### src/rtl/issue_scheduler_if.sv
// Handshake bundle between the issue scheduler and its allocate/issue/complete neighbours.
// The slave modport is the scheduler's view; master is the surrounding pipeline.
interface issue_scheduler_if #(
    parameter int unsigned bs = 16
) ();
    localparam int unsigned bs_bits = $clog2(bs);

    logic               alloc_valid;
    logic               alloc_ready;
    logic [bs-1:0]      alloc_dep;
    logic [bs_bits-1:0] alloc_idx;
    logic               issue_valid;
    logic               issue_ready;
    logic [bs_bits-1:0] issue_idx;
    logic               cmpl_valid;
    logic [bs_bits-1:0] cmpl_idx;
    logic               flush;
    logic [bs_bits:0]   occupancy;

    modport slave (
        input  alloc_valid, alloc_dep, issue_ready, cmpl_valid, cmpl_idx, flush,
        output alloc_ready, alloc_idx, issue_valid, issue_idx, occupancy
    );

    modport master (
        output alloc_valid, alloc_dep, issue_ready, cmpl_valid, cmpl_idx, flush,
        input  alloc_ready, alloc_idx, issue_valid, issue_idx, occupancy
    );
endinterface

### src/rtl/issue_scheduler.sv
// Out-of-order issue scheduler: allocates buffer slots, tracks per-slot dependency vectors,
// issues one ready slot per cycle round-robin and retires slots on completion.
module issue_scheduler #(
    parameter int unsigned bs = 16
) (
    input logic              clk,
    input logic              rst,
    issue_scheduler_if.slave bus
);
    localparam int unsigned bs_bits = $clog2(bs);

    typedef logic [bs-1:0]      vec_t;
    typedef logic [bs_bits-1:0] idx_t;
    typedef logic [bs_bits:0]   occ_t;

    vec_t                 valid_q, valid_d;
    vec_t                 issued_q, issued_d;
    logic [bs-1:0][bs-1:0] dep_q, dep_d;
    idx_t                 rr_q, rr_d;
    logic                 issue_valid_q, issue_valid_d;
    idx_t                 issue_idx_q, issue_idx_d;
    occ_t                 occ_q, occ_d;

    vec_t ready;
    vec_t cmpl_oh, alloc_oh;
    idx_t alloc_idx, pick_idx, cand;
    logic pick_found, alloc_ready, alloc_fire, cmpl_hit, load;

    always_comb begin
        ready = valid_q & ~issued_q;
        for (int k = 0; k < int'(bs); k++) begin
            if (dep_q[k] != '0) ready[k] = 1'b0;
        end

        alloc_idx = '0;
        for (int k = int'(bs) - 1; k >= 0; k--) begin
            if (!valid_q[k]) alloc_idx = idx_t'(k);
        end

        // Round-robin search starting at rr; index arithmetic wraps because bs is a power of two.
        pick_found = 1'b0;
        pick_idx   = '0;
        cand       = '0;
        for (int i = 0; i < int'(bs); i++) begin
            cand = rr_q + idx_t'(i);
            if (!pick_found && ready[cand]) begin
                pick_found = 1'b1;
                pick_idx   = cand;
            end
        end
    end

    assign alloc_ready = ~&valid_q;
    assign alloc_fire  = bus.alloc_valid & alloc_ready;
    assign cmpl_hit    = bus.cmpl_valid & valid_q[bus.cmpl_idx] & issued_q[bus.cmpl_idx];
    assign cmpl_oh     = cmpl_hit ? (vec_t'(1) << bus.cmpl_idx) : '0;
    assign alloc_oh    = vec_t'(1) << alloc_idx;
    assign load        = !issue_valid_q || bus.issue_ready;

    always_comb begin
        valid_d       = valid_q & ~cmpl_oh;
        issued_d      = issued_q & ~cmpl_oh;
        rr_d          = rr_q;
        issue_valid_d = issue_valid_q;
        issue_idx_d   = issue_idx_q;
        for (int k = 0; k < int'(bs); k++) begin
            dep_d[k] = dep_q[k] & ~cmpl_oh;
        end

        // Same-cycle completion wins over the incoming dependency bit.
        if (alloc_fire) begin
            valid_d          = valid_d | alloc_oh;
            issued_d         = issued_d & ~alloc_oh;
            dep_d[alloc_idx] = bus.alloc_dep & valid_q & ~alloc_oh & ~cmpl_oh;
        end

        if (load) begin
            issue_valid_d = pick_found;
            if (pick_found) begin
                issue_idx_d = pick_idx;
                issued_d    = issued_d | (vec_t'(1) << pick_idx);
                rr_d        = pick_idx + idx_t'(1);
            end
        end

        if (bus.flush) begin
            valid_d       = '0;
            issued_d      = '0;
            dep_d         = '0;
            issue_valid_d = 1'b0;
            rr_d          = rr_q;
        end

        occ_d = '0;
        for (int k = 0; k < int'(bs); k++) begin
            occ_d = occ_d + occ_t'(valid_d[k]);
        end
    end

    always_ff @(posedge clk or negedge rst) begin
        if (!rst) begin
            valid_q       <= '0;
            issued_q      <= '0;
            dep_q         <= '0;
            rr_q          <= '0;
            issue_valid_q <= 1'b0;
            issue_idx_q   <= '0;
            occ_q         <= '0;
        end else begin
            valid_q       <= valid_d;
            issued_q      <= issued_d;
            dep_q         <= dep_d;
            rr_q          <= rr_d;
            issue_valid_q <= issue_valid_d;
            issue_idx_q   <= issue_idx_d;
            occ_q         <= occ_d;
        end
    end

    assign bus.alloc_ready = alloc_ready;
    assign bus.alloc_idx   = alloc_idx;
    assign bus.issue_valid = issue_valid_q;
    assign bus.issue_idx   = issue_idx_q;
    assign bus.occupancy   = occ_q;
endmodule

### src/flat_wrapper.sv
// flat-port wrapper written by rule: the top's interface ports become plain ports
module issue_scheduler_flat 
#(
    parameter int unsigned bs = 16
)
  (clk, rst, bus_alloc_valid, bus_alloc_dep, bus_issue_ready, bus_cmpl_valid, bus_cmpl_idx, bus_flush, bus_alloc_ready, bus_alloc_idx, bus_issue_valid, bus_issue_idx, bus_occupancy);
  issue_scheduler_if #(.bs(bs)) bus_i ();
  input logic clk;
  input logic rst;
  input wire logic [$bits(bus_i.alloc_valid)-1:0] bus_alloc_valid;
  input wire logic [$bits(bus_i.alloc_dep)-1:0] bus_alloc_dep;
  input wire logic [$bits(bus_i.issue_ready)-1:0] bus_issue_ready;
  input wire logic [$bits(bus_i.cmpl_valid)-1:0] bus_cmpl_valid;
  input wire logic [$bits(bus_i.cmpl_idx)-1:0] bus_cmpl_idx;
  input wire logic [$bits(bus_i.flush)-1:0] bus_flush;
  output wire logic [$bits(bus_i.alloc_ready)-1:0] bus_alloc_ready;
  output wire logic [$bits(bus_i.alloc_idx)-1:0] bus_alloc_idx;
  output wire logic [$bits(bus_i.issue_valid)-1:0] bus_issue_valid;
  output wire logic [$bits(bus_i.issue_idx)-1:0] bus_issue_idx;
  output wire logic [$bits(bus_i.occupancy)-1:0] bus_occupancy;
  assign bus_i.alloc_valid = bus_alloc_valid;
  assign bus_i.alloc_dep = bus_alloc_dep;
  assign bus_i.issue_ready = bus_issue_ready;
  assign bus_i.cmpl_valid = bus_cmpl_valid;
  assign bus_i.cmpl_idx = bus_cmpl_idx;
  assign bus_i.flush = bus_flush;
  assign bus_alloc_ready = bus_i.alloc_ready;
  assign bus_alloc_idx = bus_i.alloc_idx;
  assign bus_issue_valid = bus_i.issue_valid;
  assign bus_issue_idx = bus_i.issue_idx;
  assign bus_occupancy = bus_i.occupancy;
  issue_scheduler #(.bs(bs)) u_core (.clk(clk), .rst(rst), .bus(bus_i));
endmodule
### config.mk
export PLATFORM = ihp-sg13g2
export DESIGN_NAME = issue_scheduler_flat
export DESIGN_NICKNAME = d
export VERILOG_FILES = /design/src/rtl/issue_scheduler_if.sv /design/src/rtl/issue_scheduler.sv /design/src/flat_wrapper.sv
export SDC_FILE = /design/constraint.sdc
export NUM_CORES = 1
export LEC_CHECK = 0
export BUFFER_PORTS_ARGS = -buffer_cell sg13g2_buf_2
export CAP_MARGIN = 5
export CORE_MARGIN = 20
export CORE_UTILIZATION = 40
export CTS_CLUSTER_DIAMETER = 100
export CTS_CLUSTER_SIZE = 8
export DETAILED_ROUTE_END_ITERATION = 10
export PLACE_DENSITY = 0.67
export SYNTH_ARGS = -nofsm -noshare
export SYNTH_HDL_FRONTEND = slang
export SYNTH_SLANG_ARGS = --single-unit
export TNS_END_PERCENT = 1
### constraint.sdc
create_clock -name clk -period 2.6 [get_ports clk]
set_clock_uncertainty 0.2 [all_clocks]
set_input_delay 0.39 -clock clk [delete_from_list [all_inputs] [get_ports clk]]
set_output_delay 0.39 -clock clk [all_outputs]
set_load 0.02 [all_outputs]
Word-level counts from Yosys, hierarchy flattened
Index checks and enable logic that the tools add are counted.

Output and inout port bits: 15. Word-level logic and storage cells: 275. Register bits after elaboration: 302.

$add $sub $neg: 31. Shifts and indexed selects: 3. Mux-type cells: 114. Bitwise gates (word level): 32. Reduce and logical (&&, ||, !) cells: 54. Order comparisons: 19.

Operator list (number): 2-to-1 mux 256 bit (2); bitwise AND 16 bit (23); bitwise mux 256 bit (1); nonzero test 16 bit (16); 2-to-1 mux 16 bit (8); 2-to-1 mux 4 bit (32); < comparator 4 x 5 -> 1 bit (second input constant) (18); binary-select mux 1 bit (select 4 bit) (18); adder 5 x 1 -> 5 bit (14); demux 16 bit (select 4 bit) (1); 2-to-1 mux 1 bit (52); inverter 16 bit (3); left shift 1 x 4 -> 16 bit (first input constant) (3); adder 4 bit (second input constant) (8); OR 16 bit (2); logical NOT 1 bit (17); adder 4 x 3 -> 4 bit (second input constant) (4); logical AND 1 bit (16); AND reduction 16 bit (1); adder 4 x 1 -> 4 bit (second input constant) (2); adder 4 x 2 -> 4 bit (second input constant) (2); >= comparator 4 x 1 -> 1 bit (second input constant) (1); bitwise AND 1 bit (3); AND reduction 3 bit (1); other kinds (5) (5).

Longest topological paths before layout
Gate-level depths: netlist (run 1).

Depth after elaboration: 56. Depth in mapped cells: 23. Depth with buffers taken out: 16.

Worst setup path before layout (run 1)
No wires, ideal clock.

Kind: input to register. From: input port bus_cmpl_valid. To: register u_core.occ_q[3] (netlist: u_core.bus.occupancy[3]). Slack: -0.188 ns. Library setup time: 0.134 ns. Path buffers: 5. Cell stages on the path: 21. Arrival time: 2.454 ns. Path through: buf_4 > nor2b_1 > nand4_1 > buf_4 > a21oi_1 > or2_1 > buf_2 > inv_4 > mux2_1 > xor2_1 > xnor2_1 > xnor2_1 > or3_1 > buf_2 > a21o_1 > buf_2 > a21o_1 > a21o_1 > a21oi_2 > nor3_1 > nor4_2.

Cells in the longest elaborated chain, start to end: 23.

RTL lines: start: declaration (RTL line flat_wrapper.sv:13) `input wire logic [$bits(bus_i.cmpl_valid)-1:0] bus_cmpl_valid;`; bitwise AND 1 bit (*) (2 in a row) (RTL line issue_scheduler.sv:55) `assign cmpl_hit = bus.cmpl_valid & valid_q[bus.cmpl_idx] & issued_q[bus.cmpl_idx];`; 2-to-1 mux 16 bit (*) (RTL line issue_scheduler.sv:56) `assign cmpl_oh = cmpl_hit ? (vec_t'(1) << bus.cmpl_idx) : '0;`; inverter 16 bit (*) (RTL line issue_scheduler.sv:61) `valid_d = valid_q & ~cmpl_oh;`; bitwise AND 16 bit (*) (RTL line issue_scheduler.sv:61); OR 16 bit (RTL line issue_scheduler.sv:72) `valid_d = valid_d | alloc_oh;`; 2-to-1 mux 16 bit (*) (RTL line issue_scheduler.sv:71) `if (alloc_fire) begin`; 2-to-1 mux 16 bit (*) (RTL line issue_scheduler.sv:86) `if (bus.flush) begin`; via u_core.valid_d[0] (RTL line issue_scheduler.sv:16) `vec_t valid_q, valid_d;`; adder 1 x 1 -> 2 bit (*) (RTL line issue_scheduler.sv:96) `occ_d = occ_d + occ_t'(valid_d[k]);`; adder 5 x 1 -> 5 bit (*) (14 in a row) (RTL line issue_scheduler.sv:96); via u_core.occ_d[3] (RTL line issue_scheduler.sv:22) `occ_t occ_q, occ_d;`; end signal: assignment (RTL line issue_scheduler.sv:108) `occ_q <= '0;`; end signal: assignment (RTL line issue_scheduler.sv:116) `occ_q <= occ_d;`; end: declaration (RTL line issue_scheduler.sv:22).

Mark *: on every way through the listed nets, which the timed path passes. The rest lies on a longest branch. A chain may end at the register's enable or synchronous reset.

Worst setup path in the final report (run 1)
From: register u_core.dep_q[211] (netlist name). To: register u_core.issued_q[9].

Cells in the longest elaborated chain, start to end: 55.

RTL lines: start: declaration (RTL line issue_scheduler.sv:18) `logic [bs-1:0][bs-1:0] dep_q, dep_d;`; start signal: assignment (RTL line issue_scheduler.sv:112) `dep_q <= dep_d;`; nonzero test 16 bit (*) (RTL line issue_scheduler.sv:32) `if (dep_q[k] != '0) ready[k] = 1'b0;`; 2-to-1 mux 1 bit (*) (RTL line issue_scheduler.sv:32); binary-select mux 1 bit (select 4 bit) (RTL line issue_scheduler.sv:46) `if (!pick_found && ready[cand]) begin`; 2-to-1 mux 1 bit (implied by the code) (RTL line issue_scheduler.sv:46); 2-to-1 mux 1 bit (RTL line issue_scheduler.sv:46); logical NOT 1 bit (RTL line issue_scheduler.sv:46); logical AND 1 bit (RTL line issue_scheduler.sv:46); 2-to-1 mux 1 bit (RTL line issue_scheduler.sv:46); [... 40 more ...]; logical AND 1 bit (RTL line issue_scheduler.sv:46); 2-to-1 mux 4 bit (RTL line issue_scheduler.sv:46); left shift 1 x 4 -> 16 bit (RTL line issue_scheduler.sv:81) `issued_d = issued_d | (vec_t'(1) << pick_idx);`; OR 16 bit (RTL line issue_scheduler.sv:81); 2-to-1 mux 16 bit (*) (RTL line issue_scheduler.sv:79) `if (pick_found) begin`; 2-to-1 mux 16 bit (*) (RTL line issue_scheduler.sv:77) `if (load) begin`; 2-to-1 mux 16 bit (*) (RTL line issue_scheduler.sv:86); via u_core.issued_d[9] (RTL line issue_scheduler.sv:17) `vec_t issued_q, issued_d;`; end signal: assignment (RTL line issue_scheduler.sv:111) `issued_q <= issued_d;`; end: declaration (RTL line issue_scheduler.sv:17).

Mark *: on every way through the listed nets, which the timed path passes. The rest lies on a longest branch. The select of a mux whose other input is x is not followed.

==> flow_summary.json, run 1 <==
{
  "cts_made_buffers": 48,
  "dp.cells": 3008,
  "syn_area_per_cell_sq_um": 14.67,
  "grt.overflow.total": 0,
  "r2r-end": "u_core.issued_q[9]$_DFF_PN0_",
  "drive_gt1_share_pct": 12.28,
  "rsz0062_at_grt": "true",
  "rows": 76,
  "dieWidth_um": 331.2,
  "vias_per_cell": 6.654,
  "synth_top_cell_by_area": "dfrbpq_1",
  "r2r_cells": 18,
  "drtAntennaViolNets": 0,
  "seq_area_frac_synth_pct": 43.63,
  "wire_per_inst_um": 31.93,
  "synthTopCellsByArea": "dfrbpq_1 (44%), nand2_1 (10%), a21oi_1 (7.1%), buf_1 (3.9%), nor2_1 (2.6%)",
  "grt.total_usage_pct": 11.70,
  "grt_max_degree": 9,
  "hold_viol": 0,
  "vdd_drop_max_mv": 14.04,
  "final_nets": 3160,
  "vias": 20870,
  "arrival_ns": 2.99,
  "ff2ff_setup_slack_ns": -0.46,
  "power.density_nw_per_um2": 407.1,
  "synth.most_common_cell": "nand2_1",
  "synth_top_cell_area_share_pct": 43.63,
  "hp-class": "register to register",
  "h-tree-depth": 3,
  "syn-cell-area_sq_um": 33910,
  "start_util_pct": 40.58,
  "cts_root_buffer": "buf_16",
  "synth_common_cells": "nand2_1 (476), dfrbpq_1 (302), a21oi_1 (266)",
  "io_pins": 41,
  "violations": "negative setup slack",
  "final_cells": 3136,
  "yosysWarnings": 1,
  "hpwl_um": 77880,
  "core_area_sq_um": 83560,
  "fin_crit_sh_pct": 117.7,
  "setup_viol": 30,
  "drv_fanout": 0,
  "post-route-util_pct": 50.82,
  "slew-limit-headroom_pct": 77.85,
  "diodes": 0,
  "maxCapViolCount": 0,
  "cts_tree": "done",
  "dr.pass1.iters": 5,
  "worstSetupStartpoint": "u_core.dep_q[211]$_DFF_PN0_",
  "yosys_most_used_dff": "dfrbpq_1",
  "path_clk_slew_ns": 0.03,
  "yosysUniqueCellTypes": 43,
  "cp-start-kind": "register",
  "power_mw": 17.29,
  "min_period_ns": 3.059,
  "grt_pass1_vias": 19590,
  "end_kind": "register",
  "leakagePower_nw": 2813,
  "cts.sinks": 302,
  "clk_path_buf_depth": 3,
  "clock_latency_ns": 0.27,
  "cp_max_fo": 4,
  "status": "complete, but fails checks",
  "fmax_ghz": 0.3269,
  "synthToLayoutAreaGrowth_pct": 25.25,
  "antenna_found_initial": 0,
  "ys_seq_elements": 302,
  "drc_errors": 0,
  "place_congestion": 0.5553,
  "fin_ws_ns": -0.4592,
  "totalWireLength_um": 100100,
  "io_buffer_count": 40,
  "r2r-start": "u_core.dep_q[211]$_DFF_PN0_",
  "grt_pass1_wl_um": 146600,
  "finalMaxSlewViolations": 0,
  "cts_hold_buf": 0,
  "syn-num-nets": 2337,
  "endpoint": "u_core.issued_q[9]$_DFF_PN0_",
  "crit_type": "register to register",
  "crit_required_ns": 2.53,
  "syn-instance-count": 2311,
  "die_h_um": 331.2,
  "die-area_sq_um": 109700,
  "first_iter_violations": 1364,
  "tap_cells": 0,
  "worstMarginPinSlew_ns": 0.5554
}
-- layout make-up --
class                   instances  area [sq um]
fillers                      4790         41100
multi-input cells            1658         16430
flip-flops and latches        302         14820
repair buffers               1071          8613
clock buffers                  50          2268
inverters                      53         317.5
clock inverters                 2         16.33
-- cells in the final DEF, fill, tap and decap left out, types with 41 or more instances in the layout --
cell type / synthesis / routed
mux2_1: 42 / 41
and2_1: 73 / 70
nor2b_1: 47 / 46
buf_1: 184 / 882
nor2_1: 122 / 116
o21ai_1: 52 / 52
buf_16: 2 / 50
nor3_1: 89 / 70
dfrbpq_1: 302 / 288
nand3_1: 51 / 51
nand2_1: 476 / 470
inv_1: 47 / 48
a22oi_1: 45 / 45
a21oi_1: 266 / 262
buf_2: 60 / 141
nor4_1: 68 / 43
-- power breakdown --
| group | internal (mW) | total [mW] | switching [mW] |
|---|---|---|---|
| logic | 2.97 | 6.41 | 3.45 |
| registers | 6.53 | 6.62 | 0.0966 |
| clock network | 2.80 | 4.25 | 1.45 |
| total | 12.3 | 17.3 | 4.99 |
-- per-layer routing --
layer	vias up	wire length, um	track usage, %
Metal2	9939	44040	26.87
Metal4	29	9373	1.054
Metal1	9726	-	-
Metal5	-	361	0.02517
Metal3	1174	46360	19.63
-- cells by family (layout without fill, tap and decap cells) --
kind of cell              count (synthesis)  in the layout  synth area share [%]
and+or+nand+nor                        1141           1141                 29.75
muxes                                    47             47                 2.809
DFF                                     302            302                 43.63
AOI/OAI and AO/OA                       444            444                 13.21
buffers and inverters                   351           1176                 9.482
xor gates and xnor gates                 26             26                 1.113
-- worst min path at each step --
stage	depth (start not counted)	slack (ns)	to	start
after floorplan	2	0.05	u_core.dep_q[238]$_DFF_PN0_	u_core.dep_q[238]$_DFF_PN0_
after global placement	1	0.07	u_core.dep_q[102]$_DFF_PN0_	u_core.dep_q[102]$_DFF_PN0_
after detailed placement	1	0.08	u_core.dep_q[102]$_DFF_PN0_	u_core.dep_q[102]$_DFF_PN0_
after CTS	1	0.09	u_core.dep_q[102]$_DFF_PN0_	u_core.dep_q[102]$_DFF_PN0_
after global routing	1	0.11	u_core.dep_q[102]$_DFF_PN0_	u_core.dep_q[102]$_DFF_PN0_
final	1	0.09	u_core.dep_q[102]$_DFF_PN0_	u_core.dep_q[102]$_DFF_PN0_
-- what timing repair did --
action                                 4_1_cts  5_1_grt
endpoints found under the hold margin        0        0
setup endpoints to repair                   30       30
pin swaps                                   91       50
gates resized for setup                    104       43
setup buffers                               62       16
-- critical path, stage by stage, from the launching register on --
cell and delay (ns):
dfrbpq_1 0.19, nor4_2 0.24, and3_2 0.23, a22oi_1 0.11
buf_1 0.14, mux4_1 0.23, nand2_1 0.07, a22oi_1 0.15
buf_2 0.13, and2_1 0.11, and3_1 0.12, nor4_2 0.18
a221oi_1 0.13, a221oi_1 0.18, buf_2 0.15, and2_1 0.12
buf_2 0.10, a22oi_1 0.07, nor2_1 0.09
-- through the flow --
step | hold slack [ns] | TNS [ns] | worst slack, ns | cell area, sq um
after floorplan | 0.05242 | -0.6747 | -0.1346 | 33980
after detailed placement | 0.07585 | -12.89 | -0.5543 | 38810
after global placement | 0.07041 | -11.35 | -0.5101 | 38810
after CTS | 0.09226 | -6.769 | -0.3275 | 42140
final | 0.09187 | -10.01 | -0.4592 | 42470
after global routing | 0.1053 | -14.07 | -0.5888 | 42470
-- flip-flops by register name (all words and copies together), names as in the netlist --
signal                  flops
u_core.dep_q              256
u_core.issued_q            16
u_core.valid_q             16
u_core.bus.occupancy        5
u_core.bus.issue_idx        4
u_core.rr_q                 4
u_core.bus.issue_valid      1
Note: power is estimated with default switching activity, not from simulation.
==> inputs of run 2 (changes only) <==
--- a/config.mk
+++ b/config.mk
@@ -12,7 +12,6 @@
 export CTS_CLUSTER_DIAMETER = 100
 export CTS_CLUSTER_SIZE = 8
 export DETAILED_ROUTE_END_ITERATION = 10
-export PLACE_DENSITY = 0.67
 export SYNTH_ARGS = -nofsm -noshare
 export SYNTH_HDL_FRONTEND = slang
 export SYNTH_SLANG_ARGS = --single-unit
==> run 2 against run 1 <==
The flow still finishes with violations (negative setup slack). Power is 1.1% lower. Clock-buffer cell count stayed put. Setup slack gained 0.018 ns. Flip-flop and latch count unchanged. Register-to-register slack improved by 0.02 ns.
==> flow_summary.json, run 2 (same netlist as run 1, synthesis figures left out) <==
{
  "maxCapViolCount": 0,
  "final_nets": 3132,
  "diodes": 0,
  "largest_register_ffs": 256,
  "grt.overflow.total": 0,
  "clk_path_buf_depth": 3,
  "place_congestion": 0.5359,
  "start_util_pct": 40.58,
  "final_cells": 3109,
  "final_cell_mix": "buf_1 (868), nand2_1 (473), dfrbpq_1 (295), a21oi_1 (261), buf_2 (129)",
  "io_pins": 41,
  "dp.cells": 3009,
  "violations": "negative setup slack",
  "setup_viol": 29,
  "grt_pass1_vias": 19560,
  "rows": 76,
  "fmax_ghz": 0.3288,
  "drtAntennaViolNets": 0,
  "cts.sinks": 302,
  "min_period_ns": 3.041,
  "drive_gt1_share_pct": 11.26,
  "first_iter_violations": 1702,
  "arrival_ns": 2.99,
  "path_clk_slew_ns": 0.03,
  "vias_per_cell": 6.631,
  "hold_depth": 2,
  "top_register": "u_core.dep_q",
  "io_buffer_count": 40,
  "grt.total_usage_pct": 11.76,
  "crit_required_ns": 2.55,
  "tap_cells": 0,
  "hold-path-endpoint": "u_core.dep_q[254]$_DFF_PN0_",
  "leakagePower_nw": 2819,
  "grtUsagemetal2_pct": 26.74,
  "vias": 20620,
  "crit_top_cell": "buf_2",
  "synthToLayoutAreaGrowth_pct": 24.19,
  "power_mw": 17.09,
  "r2r-end": "u_core.issued_q[0]$_DFF_PN0_",
  "hp-class": "register to register",
  "fin_crit_sh_pct": 117.0,
  "dieWidth_um": 331.2,
  "totalWireLength_um": 100300,
  "grt.busiest_layer": "Metal2",
  "rsz0062_at_grt": "true",
  "cts_made_buffers": 48,
  "fin_ws_ns": -0.4413,
  "hold_viol": 0,
  "worstMarginPinSlew_ns": 0.5541,
  "max_stage_delay_ns": 0.29,
  "vdd_drop_max_mv": 18.01,
  "grt_max_degree": 9,
  "clock_latency_ns": 0.27,
  "dr.pass1.iters": 5,
  "drc_errors": 0,
  "r2r_cells": 22,
  "use_metal4_pct": 0.8014,
  "wire_per_inst_um": 32.25,
  "r2r-start": "u_core.dep_q[241]$_DFF_PN0_",
  "min_from": "u_core.dep_q[254]$_DFF_PN0_",
  "cts_tree": "done",
  "path_cells": "or4_1 > buf_8 > nor3_2 > a22oi_1 > mux4_1 > buf_1 > buf_1 > nor2_2 > nor2_1 > nand4_1 > buf_2 > buf_1 > o21ai_1 > a221oi_1 > buf_2 > nand2_1 > a21o_2 > a21oi_1 > buf_2 > buf_2 > nand2_1 > o21ai_1",
  "cp-start-kind": "register",
  "largestRegisters": "u_core.dep_q: 256 flops, u_core.issued_q: 16 flops, u_core.valid_q: 16 flops",
  "status": "complete, but fails checks",
  "cts_root_buffer": "buf_16",
  "antenna_found_initial": 0,
  "h-tree-depth": 3,
  "core_area_sq_um": 83560,
  "power.density_nw_per_um2": 406.0,
  "drv_fanout": 0,
  "slew-limit-headroom_pct": 77.90,
  "die-area_sq_um": 109700,
  "whs_ns": 0.09216,
  "cp_max_fo": 4,
  "hpwl_um": 78550,
  "grt_util_metal3_pct": 20.06,
  "grt_pass1_wl_um": 146700,
  "final_common_cell": "buf_1",
  "cp_slowest_cell": "or4_1",
  "end_kind": "register",
  "crit_type": "register to register",
  "die_h_um": 331.2,
  "finalMaxSlewViolations": 0,
  "ff2ff_setup_slack_ns": -0.44
}
[run 2: per-layer routing]
metal   vias to the layer above  wire [um]
Metal1                     9665          -
Metal2                     9794      44360
Metal3                     1118      47040
Metal4                       40       8335
Metal5                        -        512
[run 2: layout make-up]
class / instances / area (sq um)
Sequential cell: 302 / 14810
Fill cell: 4851 / 41460
Timing Repair Buffer: 1043 / 8399
Clock inverter: 3 / 18.14
Multi-Input combinational cell: 1658 / 16300
Inverter: 53 / 317.5
Clock buffer: 50 / 2268
[run 2: repair_timing]
action / 4_1_cts / 5_1_grt
setup buffers: 21 / 26
pin swaps: 32 / 54
endpoints found under the setup margin: 30 / 31
hold buffers: 0 / 0
cloned: 0 / 0
gates resized for setup: 60 / 47
[run 2: where the power goes]
part / internal (mW) / switching, mW / total [mW]
registers: 6.52 / 0.0930 / 6.62
clock network: 2.80 / 1.47 / 4.28
logic: 2.80 / 3.40 / 6.20
[run 2: worst max-delay path: cells and delay by family (launching register included)]
family,cells,cell delay [ns]
buf+inv,8,0.83
compound gates,6,0.75
simple gates,7,0.70
mux,1,0.26
flops,1,0.18
[run 2: worst max path at each step]
stage                                  from                           endpoint  slack [ns]  depth (start not counted)
2_1_floorplan               bus_cmpl_idx[0]  u_core.bus.occupancy[3]$_DFF_PN0_       -0.13                         21
3_3_place_gp   u_core.issued_q[8]$_DFF_PN0_       u_core.issued_q[5]$_DFF_PN0_       -0.43                         20
3_5_place_dp   u_core.issued_q[8]$_DFF_PN0_       u_core.issued_q[5]$_DFF_PN0_       -0.47                         21
4_1_cts         u_core.dep_q[142]$_DFF_PN0_      u_core.issued_q[10]$_DFF_PN0_       -0.32                         17
5_1_grt         u_core.dep_q[176]$_DFF_PN0_       u_core.issued_q[0]$_DFF_PN0_       -0.55                         21
6_report        u_core.dep_q[241]$_DFF_PN0_       u_core.issued_q[0]$_DFF_PN0_       -0.44                         22
[run 2: stage by stage]
step           cell area (sq um)  TNS (ns)  utilization, %  setup WS [ns]
6_report                   42110    -9.651           50.39        -0.4413
2_1_floorplan              33980   -0.6747               -        -0.1346
4_1_cts                    41650    -6.720           49.84        -0.3229
3_5_place_dp               38910    -10.99           46.57        -0.4738
5_1_grt                    42110    -13.23           50.39        -0.5465
3_3_place_gp               38910    -9.780           46.57        -0.4339
==> inputs of run 3 (changes only) <==
--- a/config.mk
+++ b/config.mk
@@ -12,6 +12,7 @@
 export CTS_CLUSTER_DIAMETER = 100
 export CTS_CLUSTER_SIZE = 8
 export DETAILED_ROUTE_END_ITERATION = 10
+export SKIP_CTS_REPAIR_TIMING = 1
 export SYNTH_ARGS = -nofsm -noshare
 export SYNTH_HDL_FRONTEND = slang
 export SYNTH_SLANG_ARGS = --single-unit
==> run 3 against run 2 <==
Hold slack barely moved. The flow still finishes with violations (negative setup slack). Register-to-register slack barely moved. Via count fell by 0.77%. Largest power group unchanged.
==> flow_summary.json, run 3 (same netlist as run 1, synthesis figures left out) <==
{
  "final_common_cell": "buf_1",
  "cts.sinks": 302,
  "r2r-end": "u_core.issued_q[10]$_DFF_PN0_",
  "cts_root_buffer": "buf_16",
  "hp-class": "register to register",
  "cts_made_buffers": 48,
  "crit_required_ns": 2.55,
  "grt_max_degree": 9,
  "power.density_nw_per_um2": 406.3,
  "crit_family": "simple AND/OR/NAND/NOR gates",
  "end_kind": "register",
  "final_cell_mix": "buf_1 (862), nand2_1 (473), dfrbpq_1 (296), a21oi_1 (258), buf_2 (127)",
  "cp-start-kind": "register",
  "leakagePower_nw": 2821,
  "crit_type": "register to register",
  "core_area_sq_um": 83560,
  "totalWireLength_um": 99950,
  "arrival_ns": 2.99,
  "seq_power_share_pct": 38.8,
  "nFillCells": 4897,
  "switching_power_mw": 4.947,
  "first_iter_violations": 1765,
  "clock_latency_ns": 0.27,
  "hold_viol": 0,
  "io_buffer_count": 40,
  "h-tree-depth": 3,
  "rsz0062_at_grt": "true",
  "wire_per_inst_um": 32.27,
  "drtAntennaViolNets": 0,
  "worstSetupStartpoint": "u_core.dep_q[120]$_DFF_PN0_",
  "die-area_sq_um": 109700,
  "fmax_ghz": 0.3289,
  "dr.pass1.iters": 5,
  "clk_path_buf_depth": 3,
  "r2r_cells": 20,
  "tap_cells": 0,
  "grt.overflow.total": 0,
  "start_util_pct": 40.58,
  "comb_power_share_pct": 36.1,
  "cts_tree": "done",
  "rows": 76,
  "wl_metal2_um": 44100,
  "wl_metal4_um": 8628,
  "top_register": "u_core.dep_q",
  "fin_ws_ns": -0.4408,
  "setup_viol": 29,
  "ff2ff_setup_slack_ns": -0.44,
  "hold_depth": 1,
  "largest_register_ffs": 256,
  "status": "complete, but fails checks",
  "io_pins": 41,
  "vias_per_cell": 6.606,
  "cp_max_fo": 6,
  "synthToLayoutAreaGrowth_pct": 23.70,
  "maxCapViolCount": 0,
  "stdcell_area_sq_um": 41940,
  "drv_fanout": 0,
  "wl_metal3_um": 46640,
  "violations": "negative setup slack",
  "fin_crit_sh_pct": 117.0,
  "antenna_found_initial": 0,
  "max_stage_delay_ns": 0.24,
  "r2r-start": "u_core.dep_q[120]$_DFF_PN0_",
  "drive_gt1_share_pct": 10.85,
  "crit_buf_inv": 6,
  "vias": 20460,
  "min_period_ns": 3.041,
  "crit_top_cell": "buf_2",
  "slew-limit-headroom_pct": 78.09,
  "worstMarginPinSlew_ns": 0.5495,
  "final_nets": 3120,
  "finalMaxSlewViolations": 0,
  "path_clk_slew_ns": 0.03,
  "dieWidth_um": 331.2,
  "largestRegisters": "u_core.dep_q: 256 flops, u_core.issued_q: 16 flops, u_core.valid_q: 16 flops",
  "hpwl_um": 78550,
  "grt_pass1_wl_um": 145500,
  "clockPowerShare_pct": 25.1,
  "intPower_mw": 12.09,
  "die_h_um": 331.2,
  "place_congestion": 0.5359,
  "cp_slowest_cell": "or4_1",
  "whs_ns": 0.09260,
  "path_cells": "or4_1 > nor4_2 > buf_2 > a21oi_1 > a22oi_1 > nand4_1 > buf_2 > nand3_1 > buf_1 > nor4_2 > buf_2 > and3_1 > nor4_1 > a221oi_1 > a221oi_1 > buf_4 > and2_2 > buf_2 > a22oi_1 > nor2_1",
  "drc_errors": 0,
  "crit_cells": 20,
  "grt.total_usage_pct": 11.68,
  "endpoint": "u_core.issued_q[10]$_DFF_PN0_",
  "grt_pass1_vias": 19440,
  "switching_share_pct": 29.03,
  "vdd_drop_max_mv": 17.84,
  "diodes": 0,
  "post_dp_cell_area_sq_um": 38910
}
-- run 3: changes by cell type in the layout (fill, tap and decap cells not counted), moves of 2 or more --
cell,previous run,this run
nor4_1,53,56
buf_2,129,127
nand2b_2,14,11
nor4_2,26,23
a21oi_1,261,258
a21oi_2,11,14
nand2b_1,28,31
buf_4,22,18
and2_1,69,72
buf_1,868,862
and2_2,4,1
-- run 3: worst reg2reg max path, stage by stage, from the launching register on --
cell and delay [ns]:
dfrbpq_1 0.17, or4_1 0.24, nor4_2 0.15, buf_2 0.14, a21oi_1 0.11, a22oi_1 0.16
nand4_1 0.16, buf_2 0.12, nand3_1 0.08, buf_1 0.10, nor4_2 0.05, buf_2 0.10
and3_1 0.09, nor4_1 0.19, a221oi_1 0.14, a221oi_1 0.18, buf_4 0.14, and2_2 0.16
buf_2 0.11, a22oi_1 0.06, nor2_1 0.08
-- run 3: how the worst min path moves through the flow --
stage	from	end	slack (ns)
floorplan	u_core.dep_q[238]$_DFF_PN0_	u_core.dep_q[238]$_DFF_PN0_	0.05
global placement	u_core.dep_q[102]$_DFF_PN0_	u_core.dep_q[102]$_DFF_PN0_	0.08
detailed placement	u_core.dep_q[102]$_DFF_PN0_	u_core.dep_q[102]$_DFF_PN0_	0.08
CTS	u_core.dep_q[102]$_DFF_PN0_	u_core.dep_q[102]$_DFF_PN0_	0.09
global route	u_core.dep_q[102]$_DFF_PN0_	u_core.dep_q[102]$_DFF_PN0_	0.09
finish	u_core.dep_q[102]$_DFF_PN0_	u_core.dep_q[102]$_DFF_PN0_	0.09
-- run 3: metal layers --
layer	global-route usage [%]	share of wire, %
Metal2	26.25	44
Metal3	19.99	47
Metal4	1.015	8.6
Metal5	0.09437	0.57
-- run 3: power groups by stage --
stage / clock, mW / sequential [mW] / combinational [mW]
global route: 4.42 / 6.62 / 6.57
global placement: 0 / 6.66 / 5.53
floorplan: 0 / 6.63 / 3.22
finish: 4.28 / 6.62 / 6.14
detailed placement: 0 / 6.66 / 5.60
CTS: 4.24 / 6.61 / 5.63
-- run 3: final cells by class --
cell class / count / area (sq um) / share of cell area [%]
clock buffer: 50 / 2268 / 5.407
clock inverter: 3 / 18.14 / 0.04326
inverter: 53 / 317.5 / 0.7570
multi-input combinational: 1658 / 16260 / 38.75
sequential: 302 / 14810 / 35.30
timing repair buffer: 1031 / 8279 / 19.74
-- run 3: metrics by stage --
step           TNS (ns)  std cells  power [mW]  setup slack, ns  util [%]
4_1_cts          -11.63       3062       16.48          -0.4996     49.30
3_5_place_dp     -10.99       3009       12.26          -0.4738     46.57
3_3_place_gp     -9.780       3009       12.18          -0.4339     46.57
6_report         -9.836       3097       17.04          -0.4408     50.19
5_1_grt          -13.83       3097       17.61          -0.5740     50.19
2_1_floorplan   -0.6747       2311       9.852          -0.1346         -
